[src/rtl/load_buffer_pkg.sv]
// Shared types and constants for the load buffer: packet layouts, FSM states,
// funct3 load-size encodings and the default depth.
package load_buffer_pkg;

    localparam int XLEN             = 32;
    localparam int ROB_TAG_W        = 5;
    localparam int LB_DEPTH_DEFAULT = 4;

    localparam logic [2:0] MEM_LB  = 3'b000;
    localparam logic [2:0] MEM_LH  = 3'b001;
    localparam logic [2:0] MEM_LW  = 3'b010;
    localparam logic [2:0] MEM_LBU = 3'b100;
    localparam logic [2:0] MEM_LHU = 3'b101;

    localparam logic [XLEN-1:0] BAD_SIZE_VALUE = 32'hfacebeec;

    typedef struct packed {
        logic [6:0] funct7;
        logic [4:0] rs2;
        logic [4:0] rs1;
        logic [2:0] funct3;
        logic [4:0] rd;
        logic [6:0] opcode;
    } r_fmt_t;

    typedef union packed {
        logic [31:0] raw;
        r_fmt_t      r;
    } INST;

    typedef struct packed {
        logic                 valid;
        logic [XLEN-1:0]      address;
        logic [ROB_TAG_W-1:0] rd_tag;
        logic [2:0]           mem_size;
        logic [XLEN-1:0]      NPC;
        INST                  inst;
    } LB_PACKET;

    // Buffered copy of a load; validity is implied by the FIFO occupancy.
    typedef struct packed {
        logic [XLEN-1:0]      address;
        logic [ROB_TAG_W-1:0] rd_tag;
        logic [2:0]           mem_size;
        logic [XLEN-1:0]      NPC;
        INST                  inst;
    } LB_ENTRY;

    typedef struct packed {
        logic                 valid;
        logic [XLEN-1:0]      value;
        logic [ROB_TAG_W-1:0] rob_tag;
        logic [XLEN-1:0]      NPC;
        INST                  inst;
    } EX_WR_PACKET;

    typedef enum logic [1:0] {
        LB_IDLE     = 2'd0,
        LB_WAIT_MEM = 2'd1,
        LB_WAIT_CDB = 2'd2,
        LB_DRAIN    = 2'd3
    } LB_STATE;

endpackage

[src/rtl/load_buffer_if.sv]
// Load-buffer boundary: producer packets, data-memory port and CDB candidate.
interface load_buffer_if;
    import load_buffer_pkg::*;

    LB_PACKET          lb_packet_in;
    logic              lb_full;
    logic              mem_req_valid;
    logic [XLEN-1:0]   mem_req_addr;
    logic              mem_req_ready;
    logic              mem_resp_valid;
    logic [XLEN-1:0]   mem_resp_data;
    EX_WR_PACKET       lb_result;
    logic              cdb_grant;

    modport master (
        input  lb_packet_in, mem_req_ready, mem_resp_valid, mem_resp_data, cdb_grant,
        output lb_full, mem_req_valid, mem_req_addr, lb_result
    );

    modport slave (
        output lb_packet_in, mem_req_ready, mem_resp_valid, mem_resp_data, cdb_grant,
        input  lb_full, mem_req_valid, mem_req_addr, lb_result
    );

endinterface

[src/rtl/load_data_align.sv]
// Extracts the addressed byte/half/word from an aligned memory word and
// sign- or zero-extends it according to the load's funct3.
module load_data_align
    import load_buffer_pkg::*;
(
    input  logic [XLEN-1:0] word,
    input  logic [1:0]      offset,
    input  logic [2:0]      mem_size,
    output logic [XLEN-1:0] value
);

    logic [7:0]  byte_s;
    logic [15:0] half_s;

    // Lane selection followed by extension.
    always_comb begin
        case (offset)
            2'd0:    byte_s = word[7:0];
            2'd1:    byte_s = word[15:8];
            2'd2:    byte_s = word[23:16];
            default: byte_s = word[31:24];
        endcase

        if (offset[1]) begin
            half_s = word[31:16];
        end else begin
            half_s = word[15:0];
        end

        case (mem_size)
            MEM_LB:  value = {{(XLEN-8){byte_s[7]}}, byte_s};
            MEM_LBU: value = {{(XLEN-8){1'b0}}, byte_s};
            MEM_LH:  value = {{(XLEN-16){half_s[15]}}, half_s};
            MEM_LHU: value = {{(XLEN-16){1'b0}}, half_s};
            MEM_LW:  value = word;
            default: value = BAD_SIZE_VALUE;
        endcase
    end

endmodule

[src/rtl/load_buffer.sv]
// In-order load buffer: circular FIFO of address-ready loads, one outstanding
// memory read at a time, result held on the CDB until granted.
module load_buffer
    import load_buffer_pkg::*;
#(
    parameter int LB_DEPTH = LB_DEPTH_DEFAULT
)(
    input  logic           clock,
    input  logic           reset,
    input  logic           flush,
    load_buffer_if.master  lb_if
);

    localparam int PTR_W = $clog2(LB_DEPTH);
    localparam int CNT_W = PTR_W + 1;

    LB_ENTRY            entry_r [LB_DEPTH];
    logic [PTR_W-1:0]   head_r;
    logic [PTR_W-1:0]   tail_r;
    logic [CNT_W-1:0]   count_r;
    LB_STATE            state_r;
    LB_STATE            state_nxt_s;
    EX_WR_PACKET        result_r;

    logic               full_s;
    logic               push_s;
    logic               pop_s;
    logic               req_valid_s;
    logic               req_fire_s;
    logic [XLEN-1:0]    aligned_s;
    LB_ENTRY            head_s;
    LB_ENTRY            new_entry_s;

    assign full_s      = (count_r == CNT_W'(LB_DEPTH));
    assign head_s      = entry_r[head_r];
    assign push_s      = lb_if.lb_packet_in.valid && !full_s && !flush;
    assign pop_s       = (state_r == LB_WAIT_CDB) && lb_if.cdb_grant && !flush;
    assign req_fire_s  = req_valid_s && lb_if.mem_req_ready;

    assign new_entry_s.address  = lb_if.lb_packet_in.address;
    assign new_entry_s.rd_tag   = lb_if.lb_packet_in.rd_tag;
    assign new_entry_s.mem_size = lb_if.lb_packet_in.mem_size;
    assign new_entry_s.NPC      = lb_if.lb_packet_in.NPC;
    assign new_entry_s.inst     = lb_if.lb_packet_in.inst;

    load_data_align u_align (
        .word     (lb_if.mem_resp_data),
        .offset   (head_s.address[1:0]),
        .mem_size (head_s.mem_size),
        .value    (aligned_s)
    );

    // FSM state register.
    always_ff @(posedge clock) begin
        if (!reset) begin
            state_r <= LB_IDLE;
        end else begin
            state_r <= state_nxt_s;
        end
    end

    // FSM next state; a flush with a read still in flight must drain its response.
    always_comb begin
        state_nxt_s = state_r;
        case (state_r)
            LB_IDLE: begin
                if (flush) begin
                    state_nxt_s = req_fire_s ? LB_DRAIN : LB_IDLE;
                end else if (req_fire_s) begin
                    state_nxt_s = LB_WAIT_MEM;
                end else begin
                    state_nxt_s = LB_IDLE;
                end
            end
            LB_WAIT_MEM: begin
                if (flush) begin
                    state_nxt_s = lb_if.mem_resp_valid ? LB_IDLE : LB_DRAIN;
                end else if (lb_if.mem_resp_valid) begin
                    state_nxt_s = LB_WAIT_CDB;
                end else begin
                    state_nxt_s = LB_WAIT_MEM;
                end
            end
            LB_WAIT_CDB: begin
                if (flush || lb_if.cdb_grant) begin
                    state_nxt_s = LB_IDLE;
                end else begin
                    state_nxt_s = LB_WAIT_CDB;
                end
            end
            LB_DRAIN: begin
                if (lb_if.mem_resp_valid) begin
                    state_nxt_s = LB_IDLE;
                end else begin
                    state_nxt_s = LB_DRAIN;
                end
            end
            default: state_nxt_s = LB_IDLE;
        endcase
    end

    // FSM outputs: a request is offered only from IDLE with something queued.
    always_comb begin
        req_valid_s = 1'b0;
        if (state_r == LB_IDLE) begin
            req_valid_s = (count_r != {CNT_W{1'b0}});
        end else begin
            req_valid_s = 1'b0;
        end
    end

    assign lb_if.mem_req_valid = req_valid_s;
    assign lb_if.mem_req_addr  = {head_s.address[XLEN-1:2], 2'b00};
    assign lb_if.lb_full       = full_s;
    assign lb_if.lb_result     = result_r;

    // FIFO storage, pointers and occupancy.
    always_ff @(posedge clock) begin
        if (!reset) begin
            head_r  <= {PTR_W{1'b0}};
            tail_r  <= {PTR_W{1'b0}};
            count_r <= {CNT_W{1'b0}};
            for (int i = 0; i < LB_DEPTH; i++) begin
                entry_r[i] <= '0;
            end
        end else if (flush) begin
            head_r  <= {PTR_W{1'b0}};
            tail_r  <= {PTR_W{1'b0}};
            count_r <= {CNT_W{1'b0}};
        end else begin
            if (push_s) begin
                entry_r[tail_r] <= new_entry_s;
                tail_r          <= tail_r + PTR_W'(1);
            end
            if (pop_s) begin
                head_r <= head_r + PTR_W'(1);
            end
            case ({push_s, pop_s})
                2'b10:   count_r <= count_r + CNT_W'(1);
                2'b01:   count_r <= count_r - CNT_W'(1);
                default: count_r <= count_r;
            endcase
        end
    end

    // CDB result register: loaded on response, cleared on grant or flush.
    always_ff @(posedge clock) begin
        if (!reset) begin
            result_r <= '0;
        end else if (flush) begin
            result_r <= '0;
        end else if ((state_r == LB_WAIT_MEM) && lb_if.mem_resp_valid) begin
            result_r.valid   <= 1'b1;
            result_r.value   <= aligned_s;
            result_r.rob_tag <= head_s.rd_tag;
            result_r.NPC     <= head_s.NPC;
            result_r.inst    <= head_s.inst;
        end else if (pop_s) begin
            result_r <= '0;
        end
    end

endmodule

[src/flat_wrapper.sv]
// flat-port wrapper written by rule: the top's interface ports become plain ports
module load_buffer_flat import load_buffer_pkg::*;
#(
    parameter int LB_DEPTH = LB_DEPTH_DEFAULT
)
  (clock, reset, flush, lb_if_lb_packet_in, lb_if_mem_req_ready, lb_if_mem_resp_valid, lb_if_mem_resp_data, lb_if_cdb_grant, lb_if_lb_full, lb_if_mem_req_valid, lb_if_mem_req_addr, lb_if_lb_result);
  load_buffer_if lb_if_i ();
  input  logic clock;
  input  logic reset;
  input  logic flush;
  input wire logic [$bits(lb_if_i.lb_packet_in)-1:0] lb_if_lb_packet_in;
  input wire logic [$bits(lb_if_i.mem_req_ready)-1:0] lb_if_mem_req_ready;
  input wire logic [$bits(lb_if_i.mem_resp_valid)-1:0] lb_if_mem_resp_valid;
  input wire logic [$bits(lb_if_i.mem_resp_data)-1:0] lb_if_mem_resp_data;
  input wire logic [$bits(lb_if_i.cdb_grant)-1:0] lb_if_cdb_grant;
  output wire logic [$bits(lb_if_i.lb_full)-1:0] lb_if_lb_full;
  output wire logic [$bits(lb_if_i.mem_req_valid)-1:0] lb_if_mem_req_valid;
  output wire logic [$bits(lb_if_i.mem_req_addr)-1:0] lb_if_mem_req_addr;
  output wire logic [$bits(lb_if_i.lb_result)-1:0] lb_if_lb_result;
  assign lb_if_i.lb_packet_in = lb_if_lb_packet_in;
  assign lb_if_i.mem_req_ready = lb_if_mem_req_ready;
  assign lb_if_i.mem_resp_valid = lb_if_mem_resp_valid;
  assign lb_if_i.mem_resp_data = lb_if_mem_resp_data;
  assign lb_if_i.cdb_grant = lb_if_cdb_grant;
  assign lb_if_lb_full = lb_if_i.lb_full;
  assign lb_if_mem_req_valid = lb_if_i.mem_req_valid;
  assign lb_if_mem_req_addr = lb_if_i.mem_req_addr;
  assign lb_if_lb_result = lb_if_i.lb_result;
  load_buffer #(.LB_DEPTH(LB_DEPTH)) u_core (.clock(clock), .reset(reset), .flush(flush), .lb_if(lb_if_i));
endmodule
[config.mk]
export PLATFORM = ihp-sg13g2
export DESIGN_NAME = load_buffer_flat
export DESIGN_NICKNAME = d
export VERILOG_FILES = /design/src/rtl/load_buffer_pkg.sv /design/src/rtl/load_buffer_if.sv /design/src/rtl/load_data_align.sv /design/src/rtl/load_buffer.sv /design/src/flat_wrapper.sv
export SDC_FILE = /design/constraint.sdc
export NUM_CORES = 1
export LEC_CHECK = 0
export BUFFER_PORTS_ARGS = -buffer_cell sg13g2_buf_2
export CAP_MARGIN = 20
export CELL_PAD_IN_SITES_DETAIL_PLACEMENT = 0
export CELL_PAD_IN_SITES_GLOBAL_PLACEMENT = 1
export CORE_ASPECT_RATIO = 0.8
export CORE_MARGIN = 35
export CORE_UTILIZATION = 29
export CTS_CLUSTER_SIZE = 7
export DETAILED_ROUTE_END_ITERATION = 10
export PLACE_DENSITY_LB_ADDON = 0.1
export SYNTH_ARGS = -nofsm -noshare
export SYNTH_HDL_FRONTEND = slang
export SYNTH_HIERARCHICAL = 1
export SYNTH_SLANG_ARGS = --single-unit
[constraint.sdc]
create_clock -name clock -period 1.9 [get_ports clock]
set_input_delay 0.285 -clock clock [delete_from_list [all_inputs] [get_ports clock]]
set_output_delay 0.285 -clock clock [all_outputs]
set_load 0.02 [all_outputs]
# Yosys cells after proc, flatten, opt, wreduce, memory -nomap -nowiden

Memories as Yosys holds them, arrays and structs flattened. A register that Yosys moved wholly into a read port is not among the register bits.
Index checks and enable logic that the tools add are counted.

Flip-flop bits (word level): 111
Memory bits (writable): 416
Input bits: 143
Output and inout bits: 136
Logic and storage cells: 69
Memories kept: 1

$add $sub $neg: 4
Equal/unequal tests: 12
Muxes and demuxes: 25
Bitwise gates (word level): 1
Reductions and logical operators: 17

Memory list:

| name           | depth | width | read ports | clocked after memory_dff | wr ports | RTL line          | text |
|---|---|---|---|---|---|---|---|
| u_core.entry_r | 4     | 104   | 1          | 1                        | 4        | load_buffer.sv:17 | `LB_ENTRY entry_r [LB_DEPTH];` |

Operators with widths:

| cell                  | number |
|---|---|
| $mux W102             | 2 |
| $pmux W32 S5          | 1 |
| $mux W104             | 1 |
| $reduce_or A104 Y1    | 1 |
| $pmux W8 S3           | 1 |
| $mux W2               | 9 |
| $mux W16              | 1 |
| $eq A3 B3 Y1 const B  | 3 |
| $eq A2 B2 Y1 const B  | 4 |
| $mux W1               | 8 |
| $pmux W2 S4           | 1 |
| $eq A2 B1 Y1 const B  | 3 |
| $logic_and A1 B1 Y1   | 6 |
| $pmux W3 S2           | 1 |
| $add A2 B1 Y2 const B | 2 |
| $logic_not A2 Y1      | 2 |
| $reduce_bool A2 Y1    | 2 |
| $add A3 B1 Y3 const B | 1 |
| $eq A3 B1 Y1 const B  | 1 |
| $eq A3 B2 Y1 const B  | 1 |
| $logic_not A3 Y1      | 1 |
| $reduce_bool A3 Y1    | 1 |
| $sub A3 B1 Y3 const B | 1 |
| $logic_not A1 Y1      | 2 |
| other kinds (3)       | 3 |

# Longest topological paths before layout

Gate-level depths: netlist (run 1).

Depth in word-level cells: 10
Depth in mapped cells: 11

# By module

Netlist (run 1), hierarchy kept.

By module, submodules not included:

| module          | instances | cells an instance | area each (um^2) | seq. area each (um^2) |
|---|---|---|---|---|
| load_buffer     | 1         | 2,194             | 46,170.8         | 25,915.1 |
| load_data_align | 1         | 133               | 1,367.9          | 0.0 |

# Least setup slack after synthesis (run 1)

OpenSTA, ideal clock, no wires.

Kind: flip-flop to flip-flop
Start: reg with a tool-made name
End: reg u_core.result_r (netlist bit u_core/lb_if.lb_result[95])
Library setup time: 118 ps
Data arrival time: 1,629 ps
Setup slack: 153 ps
Cell stages (with the launch flop): 11
Path buffers: 4
Clock period less this slack: 1,747 ps
Path through: dfrbpq_1 > buf_2 > buf_2 > buf_2 > mux4_1 > buf_4 > nor2b_1 > a221oi_1 > a21oi_1 > a22oi_1 > inv_1

RTL lines:

| item             | RTL line          | text |
|---|---|---|
| end: declaration | load_buffer.sv:23 | `EX_WR_PACKET result_r;` |

==> impl_metrics.tcl, run 1 <==
set metrics [dict create \
    grt_pass1_wl_microns 173000 \
    postCtsHoldBufs 0 \
    fmax_mhz 578 \
    rsz0062_at_grt "no" \
    setup_viol 0 \
    crit_chain "buf_8, buf_4, buf_2, mux4_1, buf_2" \
    hold_path_class "in2reg" \
    num-fill-cells 10300 \
    slew_viol_final 0 \
    top_level_ports 279 \
    initial_utilization_pct 29.2 \
    p_per_area_nw_per_um2 475 \
    via_per_inst 5.86 \
    maxSlewHeadroom_pct 81.1 \
    fin_ws_ns 0.171 \
    antenna_found_initial 0 \
    clock_skew_ns 0.00853 \
    grt.total_usage_pct 6.76 \
    routed_wl_microns 120000 \
    overflow 0 \
    crit_required_ns 1.62 \
    synth_top_flop_cell "dfrbpq_1" \
    yosys_warnings 5 \
    ant_nets 0 \
    core-area_sq_um 163000 \
    cts_buffer_depth 3 \
    cp_num_buf_inv 4 \
    multi_input_area_sq_um 18100 \
    cts_tree "done" \
    dp_hpwl_microns 95200 \
    antenna_cells 0 \
    synth-xor-area-share_pct 0.153 \
    row_count 95 \
    ir_worst_vdd_v 0.0210 \
    die_w_microns 523 \
    critical_path.max_stage_delay_ns 0.26 \
    cp_slowest_cell "dfrbpq_2" \
    seqCellArea_sq_um 25900 \
    grt_max_degree 17 \
    netlist_area_sq_um 47500 \
    start_kind "flip-flop" \
    nets 3475 \
    drt_first_pass_iters 6 \
    grt_pass1_vias 21300 \
    routedWlPerCell_microns 36.1 \
    area_growth_pct 23.5 \
    synth_mux_area_share_pct 16.9 \
    syn_area_per_cell_sq_um 20.4 \
    clk_pin_slew_ns 0.02 \
    violations "max-fanout violations" \
    status "complete, but fails checks" \
    maxCapViolCount 0 \
    cts_buffers 93 \
    synth_comb_area_leader "multiplexers" \
    wl_metal2_microns 58400 \
    portBuffers 276 \
    leakagePower_nw 6800 \
    gp_congestion 0.548 \
    worst-path-max-fanout 8 \
    drc 0 \
    tightest_slew_ns 0.473 \
    yosys.area_share.simple_pct 9.57 \
    endpoint_kind "output port" \
    drv_fanout 1 \
    final.setup.tns_ns 0 \
    cts-root-buf "buf_16" \
    taps 0 \
    pre_cts_ws_ns 0.0719 \
    critPathTopFamily "buffers and inverters" \
    synth_cell_types 37 \
    cts.sinks 529 \
    synthesis.instances 2327 \
    die_h_microns 432 \
    period_needed_ns 1.73 \
    synth_seq_area_share_pct 54.5 \
    clk_latency_ns 0.34 \
    cpMostUsedCell "buf_2" \
    die-area_sq_um 226000 \
    cp.arrival_ns 1.44 \
    crit_type "reg2out" \
    ys_ff_latch 529 \
    cts_setup_buffers 0 \
    synth_compound_area_share_pct 11.4 \
    hold_violations 0 \
    wl_metal3_microns 60500 \
    layout-drive-gt1-share_pct 14.0 \
    period_share_pct 91.0 \
    wl_metal4_microns 1510 \
    num_vias 19500 \
    drt_iter0_markers 740 \
    cts.htree.levels 4 \
]
==> cell families after synthesis <==
kind of cell	count (synthesis)
buffers and inverters	389
and+or+nand+nor	502
DFF	529
muxes	327
AOI/OAI and AO/OA	573
other	2
xor gates and xnor gates	5
==> sequential cells by signal, indices dropped and copies added (netlist names), named ones only <==
name and count:
u_core/count_r 3, u_core/head_r 2, u_core/lb_if.lb_result 102, u_core/entry_r 416, u_core/state_r 2, u_core/tail_r 2
==> worst reg2reg max path, delay by kind of cell, from the launching register on <==
family	cells	stage delay (ns)
simple gates	3	0.45
buf+inv	3	0.35
mux	1	0.31
flops	1	0.26
compound gates	2	0.20
==> final cells by class <==
cell class / instances / share of cell area (%)
sequential: 529 / 44.1
multi-input combinational: 1407 / 30.9
timing repair buffer: 646 / 9.75
clock buffer: 98 / 7.53
tie: 531 / 6.56
inverter: 124 / 1.15
==> cells in the mapped netlist, drive strengths merged, types with 2 or more instances <==
library cell,instances,share of area [%]
nor2,23,0.37
xnor2,4,0.12
mux2,221,8.4
nor4,2,0.046
nor3,5,0.095
a221oi,7,0.21
nor2b,12,0.24
a21oi,240,4.6
mux4,106,8.5
nand4,2,0.046
nand3b,5,0.13
and3,2,0.053
and2,214,4.1
inv,124,1.4
nand2,13,0.20
a21o,5,0.14
a22oi,105,2.4
nand2b,9,0.17
buf,265,5.9
dfrbpq,529,55
o21ai,216,4.1
nand3,212,4.0
==> repair_timing <==
action                     in CTS  in global routing
resized for setup              15                  6
pin swaps                       0                  0
setup endpoints to repair      30                 19
==> metrics by stage <==
stage / cells / utilization, % / power (mW) / hold WS, ns / cell area, sq um
after floorplan: 2856 / - / 16.3 / 0.285 / 51400
after global placement: 3234 / 33.3 / 16.8 / 0.294 / 54200
after detailed placement: 3237 / 33.4 / 16.8 / 0.299 / 54200
after CTS: 3335 / 36.1 / 28.1 / 0.0284 / 58700
after global routing: 3335 / 36.1 / 28.7 / 0.0444 / 58700
final: 3335 / 36.1 / 27.9 / 0.145 / 58700
==> metal layers <==
layer / up-vias / GRT usage (%) / part of all wire (%)
Metal5: - / 0 / 0
Metal4: 0 / 0.146 / 1.3
Metal3: 182 / 12.5 / 50
Metal2: 9078 / 14.5 / 49
Metal1: 10300 / - / -
==> path summary, 6_finish.rpt <==
| kind | start | end | slack [ns] | depth (start not counted) |
|---|---|---|---|---|
| worst max-delay path | flip-flop | lb_if_mem_req_addr[7] | 0.17 | 5 |
| worst min-delay path | lb_if_lb_packet_in[25] | u_core/entry_r[3][25]$_DFFE_PP_ | 0.15 | 3 |
| worst max register to register | flip-flop | u_core/lb_if.lb_result[92]$_SDFFE_PP0P_ | 0.22 | 9 |
| worst min register to register | u_core/lb_if.lb_result[74]$_SDFFE_PP0P_ | u_core/lb_if.lb_result[74]$_SDFFE_PP0P_ | 0.30 | 2 |
==> placed cells by master, fill, tap and decap left out, types with 2 or more instances in the layout <==
cell and instances:
and2_1 214, mux2_1 221, buf_16 97, nor2b_2 2
nand2_1 13, nor3_1 5, mux4_1 106, nand3b_1 5
a21oi_1 240, a221oi_1 7, buf_8 18, o21ai_1 216
xnor2_1 4, tielo 2, buf_1 286, nor2b_1 10
inv_1 123, buf_4 25, nand2b_1 9, dfrbpq_1 527
nand3_1 212, dfrbpq_2 2, nor2_1 21, nand4_1 2
nor4_1 2, a21o_1 4, a22oi_1 105, tiehi 529
nor2_2 2, buf_2 318
==> where the power goes <==
| part | internal, mW | switching (mW) |
|---|---|---|
| clock | 7.44 | 3.71 |
| combinational | 0.544 | 0.798 |
| sequential | 15.3 | 0.0607 |
(Power assumes the default switching activity.)
==> run 2: changes to the inputs <==
--- a/config.mk
+++ b/config.mk
@@ -5,7 +5,6 @@
 export SDC_FILE = /design/constraint.sdc
 export NUM_CORES = 1
 export LEC_CHECK = 0
-export BUFFER_PORTS_ARGS = -buffer_cell sg13g2_buf_2
 export CAP_MARGIN = 20
 export CELL_PAD_IN_SITES_DETAIL_PLACEMENT = 0
 export CELL_PAD_IN_SITES_GLOBAL_PLACEMENT = 1
@@ -14,6 +13,7 @@
 export CORE_UTILIZATION = 29
 export CTS_CLUSTER_SIZE = 7
 export DETAILED_ROUTE_END_ITERATION = 10
+export DONT_BUFFER_PORTS = 1
 export PLACE_DENSITY_LB_ADDON = 0.1
 export SYNTH_ARGS = -nofsm -noshare
 export SYNTH_HDL_FRONTEND = slang
==> run 2 against run 1 <==
- the flow still finishes with violations (max-fanout violations)
- die area is the same
- sequential power is essentially flat
- combinational power is essentially flat
- sequential cell count is the same
- via count shrank 3.3%
- routed wire length grew 2.5%
- worst setup slack lost 0.0066 ns
- fmax shrank 0.38%
- hold slack lost 0.078 ns
- power is essentially flat
- clock-buffer cell count is the same
- utilization shrank 0.31 points
- largest cell class unchanged
- largest power group unchanged
- highest routed layer is now Metal5
==> impl_metrics.tcl, run 2 (synthesized netlist as in run 1, its figures left out) <==
set metrics [dict create \
    status "complete, but fails checks" \
    violations "max-fanout violations" \
    drc 0 \
    area_growth_pct 22.4 \
    die_w_microns 523 \
    maxSlewHeadroom_pct 81.6 \
    initial_utilization_pct 29.2 \
    min-delay-start "lb_if_lb_packet_in[53]" \
    switchingPower_mw 4.52 \
    cts_buffer_depth 3 \
    endpoint_kind "flip-flop" \
    ir_worst_vdd_v 0.0117 \
    setup_viol 0 \
    cts.htree.levels 4 \
    worst-path-max-fanout 8 \
    cp.arrival_ns 1.96 \
    pre_cts_ws_ns 0.163 \
    period_needed_ns 1.74 \
    intPower_mw 23.3 \
    row_count 95 \
    largest-register "u_core/entry_r" \
    fmax_mhz 576 \
    post_dp_cell_area_sq_um 51600 \
    grt.total_usage_pct 6.87 \
    hold_path_class "in2reg" \
    grt_pass1_wl_microns 174000 \
    overflow 0 \
    leakagePower_nw 6840 \
    grt_max_degree 212 \
    power.share.switching_pct 16.2 \
    critPathTopFamily "simple AND/OR/NAND/NOR gates" \
    layout_common_cells "dfrbpq_1, tiehi, buf_1, a21oi_1, mux2_1" \
    stdcell_area_sq_um 58200 \
    cts-root-buf "buf_16" \
    die_h_microns 432 \
    drt_first_pass_iters 4 \
    hold_violations 0 \
    clk_latency_ns 0.34 \
    cp_slowest_cell "mux4_1" \
    cts.sinks 529 \
    fin_ws_ns 0.164 \
    nets 3300 \
    num_vias 18900 \
    holdWs_ns 0.0676 \
    cp_num_buf_inv 3 \
    clock_skew_ns 0.00755 \
    critical_path.max_stage_delay_ns 0.35 \
    routedWlPerCell_microns 39.0 \
    maxCapViolCount 0 \
    dp_hpwl_microns 92100 \
    routed_wl_microns 123000 \
    top_level_ports 279 \
    antenna_found_initial 0 \
    crit_chain "buf_4, mux4_1, nor2_2, nand3b_1, and4_1, buf_1, a21oi_1, a22oi_1, inv_1" \
    pwr-share-comb_pct 4.8 \
    gp_congestion 0.545 \
    reg2regPathDepth 9 \
    num-fill-cells 10200 \
    core-area_sq_um 163000 \
    crit_type "reg2reg" \
    drt_iter0_markers 709 \
    crit_required_ns 2.12 \
    antenna_cells 0 \
    tightest_slew_ns 0.461 \
    p_per_area_nw_per_um2 479 \
    taps 0 \
    clkPwrFrac_pct 40.1 \
    grt_pass1_vias 20500 \
    ant_nets 0 \
    final.setup.tns_ns 0 \
    layout-drive-gt1-share_pct 6.36 \
    rsz0062_at_grt "no" \
    portBuffers 0 \
    cts_setup_buffers 0 \
    hold_depth 2 \
    power.share.sequential_pct 55.2 \
    clk_pin_slew_ns 0.02 \
    cts_tree "done" \
    via_per_inst 5.98 \
    fin_util_pct 35.8 \
    critical_path_depth 9 \
    die-area_sq_um 226000 \
    drv_fanout 1 \
    period_share_pct 91.4 \
    largest_reg_flops 416 \
    cts_buffers 93 \
    slew_viol_final 0 \
    start_kind "flip-flop" \
]
## run 2: cell count changes in the layout (fill, tap and decap cells not counted), moves of 2 or more
cell | before | now
buf_2 | 318 | 50
dlygate4sd3_1 | 0 | 134
buf_1 | 286 | 241
buf_4 | 25 | 28
dfrbpq_1 | 527 | 529
dfrbpq_2 | 2 | 0
## run 2: through the flow
stage,std cells,power (mW)
final,3160,27.9
after global routing,3160,28.6
after CTS,3139,28.1
after detailed placement,2928,16.6
after global placement,2928,16.6
after floorplan,2856,16.3
## run 2: power groups by stage
stage | Combinational [mW] | Sequential, mW | Clock (mW)
6_report | 1.33 | 15.4 | 11.2
5_1_grt | 1.47 | 15.4 | 11.8
4_1_cts | 1.30 | 15.4 | 11.4
3_5_place_dp | 1.07 | 15.5 | 0
3_3_place_gp | 1.07 | 15.5 | 0
2_1_floorplan | 0.875 | 15.5 | 0
## run 2: worst paths after layout
kind | endpoint | slack, ns
max | u_core/lb_if.lb_result[94]$_SDFFE_PP0P_ | 0.16
min | u_core/entry_r[3][53]$_DFFE_PP_ | 0.07
max reg2reg | u_core/lb_if.lb_result[94]$_SDFFE_PP0P_ | 0.16
min reg2reg | u_core/entry_r[3][83]$_DFFE_PP_ | 0.31
## run 2: layout make-up
| cell class | count | area [sq um] | area share [%] |
|---|---|---|---|
| Sequential cell | 529 | 25900 | 44.5 |
| Timing Repair Buffer | 471 | 5220 | 8.97 |
| Inverter | 124 | 677 | 1.16 |
| Tie cell | 531 | 3850 | 6.62 |
| Multi-Input combinational cell | 1407 | 18100 | 31.1 |
| Clock buffer | 98 | 4420 | 7.60 |
## run 2: repair_timing
| action | in CTS | in global routing |
|---|---|---|
| endpoints found under the setup margin | 17 | 23 |
| gates resized for setup | 6 | 5 |
| cloned | 0 | 0 |
| hold endpoints to repair | 355 | 28 |
| pin swaps | 0 | 0 |
| hold buffers | 113 | 21 |
## run 2: routing by layer
metal   global-route usage, %  part of all wire [%]  wire, microns  vias to the layer above
Metal1                      -                     -              -                     9955
Metal5                      0                 0.016             20                        -
Metal4                      0                  0.94           1150                        8
Metal3                   12.8                    51          62600                      150
Metal2                   14.8                    48          59500                     8781
==> run 3: changes to the inputs <==
--- a/config.mk
+++ b/config.mk
@@ -8,7 +8,6 @@
 export CAP_MARGIN = 20
 export CELL_PAD_IN_SITES_DETAIL_PLACEMENT = 0
 export CELL_PAD_IN_SITES_GLOBAL_PLACEMENT = 1
-export CORE_ASPECT_RATIO = 0.8
 export CORE_MARGIN = 35
 export CORE_UTILIZATION = 29
 export CTS_CLUSTER_SIZE = 7
==> run 3 against run 2 <==
- the flow still finishes with violations (max-fanout violations)
- hold slack lost 0.0030 ns
- clock power is essentially flat
- worst setup slack gained 0.0074 ns
- combinational power shrank 5%
- sequential power is essentially flat
- global-route usage shrank 0.086 points
- sequential cell count is the same
- critical path type is now reg2out
- critical endpoint is now lb_if_mem_req_addr[31]
==> impl_metrics.tcl, run 3 (synthesized netlist as in run 1, its figures left out) <==
set metrics [dict create \
    clk_latency_ns 0.34 \
    row_count 106 \
    routedWlPerCell_microns 38.1 \
    grt_pass1_wl_microns 171000 \
    routed_wl_microns 119000 \
    initial_utilization_pct 29.3 \
    clk_pin_slew_ns 0.02 \
    drc 0 \
    worst-path-max-fanout 8 \
    crit_type "reg2out" \
    clock_skew_ns 0.00974 \
    layout_common_cells "tiehi, dfrbpq_1, buf_1, a21oi_1, mux2_1" \
    timing.rr.end "u_core/lb_if.lb_result[77]$_SDFFE_PP0P_" \
    p_per_area_nw_per_um2 481 \
    tightest_slew_ns 0.432 \
    wl_metal4_microns 774 \
    cts-root-buf "buf_16" \
    gp_congestion 0.532 \
    fin_util_pct 35.6 \
    wl_metal3_microns 60900 \
    status "complete, but fails checks" \
    hold_end "u_core/entry_r[1][39]$_SDFFCE_PN0P_" \
    top_level_ports 279 \
    drt_iter0_markers 676 \
    crit_required_ns 1.62 \
    period_share_pct 91.0 \
    nets 3275 \
    cts_setup_buffers 0 \
    holdWs_ns 0.0646 \
    ir_worst_vdd_v 0.00654 \
    leakagePower_nw 6840 \
    cp.arrival_ns 1.44 \
    grt_max_degree 212 \
    maxSlewHeadroom_pct 82.8 \
    area_growth_pct 21.4 \
    die-area_sq_um 226000 \
    cts_buffers 93 \
    cts_tree "done" \
    dp_hpwl_microns 89800 \
    final_common_cell "tiehi" \
    antenna_cells 0 \
    num_vias 18700 \
    final.setup.tns_ns 0 \
    hold_depth 2 \
    r2r_setup_slack_ns 0.19 \
    cts.htree.levels 4 \
    die_w_microns 475 \
    grt_pass1_vias 20800 \
    wl_metal2_microns 57700 \
    hold_violations 0 \
    drv_fanout 1 \
    start_kind "flip-flop" \
    ant_nets 0 \
    reg2regPathDepth 9 \
    violations "max-fanout violations" \
    drt_first_pass_iters 5 \
    via_per_inst 5.97 \
    overflow 0 \
    grt.total_usage_pct 6.78 \
    hold_path_class "in2reg" \
    cts.sinks 529 \
    antenna_found_initial 2 \
    slew_viol_final 0 \
    largest_reg_flops 416 \
    setup_viol 0 \
    rsz0062_at_grt "no" \
    cts_buffer_depth 3 \
    min-delay-start "lb_if_lb_packet_in[39]" \
    maxCapViolCount 0 \
    fmax_mhz 578 \
    layout-drive-gt1-share_pct 6.19 \
    largest-register "u_core/entry_r" \
    die_h_microns 475 \
    endpoint_kind "output port" \
    taps 0 \
    core-area_sq_um 162000 \
    period_needed_ns 1.73 \
    portBuffers 0 \
]
## run 3: cell count changes in the layout (fill, tap and decap cells not counted), sizes merged
| cell | change |
|---|---|
| dlygate4sd3 | -24 |
| buf | -1 |
## run 3: critical path, cell delays in order (launching register included)
cell      delay (ns)
dfrbpq_2        0.24
buf_1           0.15
buf_4           0.20
buf_4           0.18
mux4_1          0.33
## run 3: cell type report
class,instances,area (sq um)
multi-input cells,1407,18100
fillers,10200,104000
inverters,124,677
flip-flops and latches,529,25900
repair buffers,446,4720
clock buffers,98,4420
tie cells,531,3850
## run 3: stage by stage
step / area [sq um] / worst slack [ns] / std cells / total power, mW
finish: 57700 / 0.171 / 3135 / 27.8
global route: 57700 / 0.00458 / 3135 / 28.6
CTS: 57500 / 0.00938 / 3124 / 28.0
detailed placement: 51400 / 0.0789 / 2927 / 16.5
global placement: 51400 / 0.123 / 2927 / 16.5
floorplan: 51400 / 0.153 / 2856 / 16.3
## run 3: how the worst max path moves through the flow
stage	cells after the start	from	endpoint
after global placement	6	flip-flop	u_core/lb_if.lb_result[56]$_SDFFE_PP0P_
after global routing	4	flip-flop	lb_if_mem_req_addr[31]
after detailed placement	6	reset	u_core/entry_r[0][82]$_SDFFCE_PN0P_
final	4	flip-flop	lb_if_mem_req_addr[31]
after CTS	4	flip-flop	lb_if_mem_req_addr[22]
after floorplan	10	flip-flop	u_core/lb_if.lb_result[95]$_SDFFE_PP0P_
## run 3: timing repair
action | CTS | global route
gates resized for setup | 13 | 5
hold buffers | 99 | 11
endpoints found under the hold margin | 319 | 15
endpoints found under the setup margin | 28 | 20
## run 3: per-layer routing
layer | vias to the layer above | GRT usage, % | share of wire [%]
Metal3 | 124 | 12.7 | 51
Metal4 | 0 | 0 | 0.65
Metal1 | 9896 | - | -
Metal2 | 8709 | 14.5 | 48
Metal5 | - | 0 | 0
## run 3: power by group
| part | switching [mW] | internal (mW) | total, mW |
|---|---|---|---|
| combinational | 0.707 | 0.549 | 1.26 |
| sequential | 0.0627 | 15.3 | 15.4 |
| clock | 3.71 | 7.44 | 11.2 |
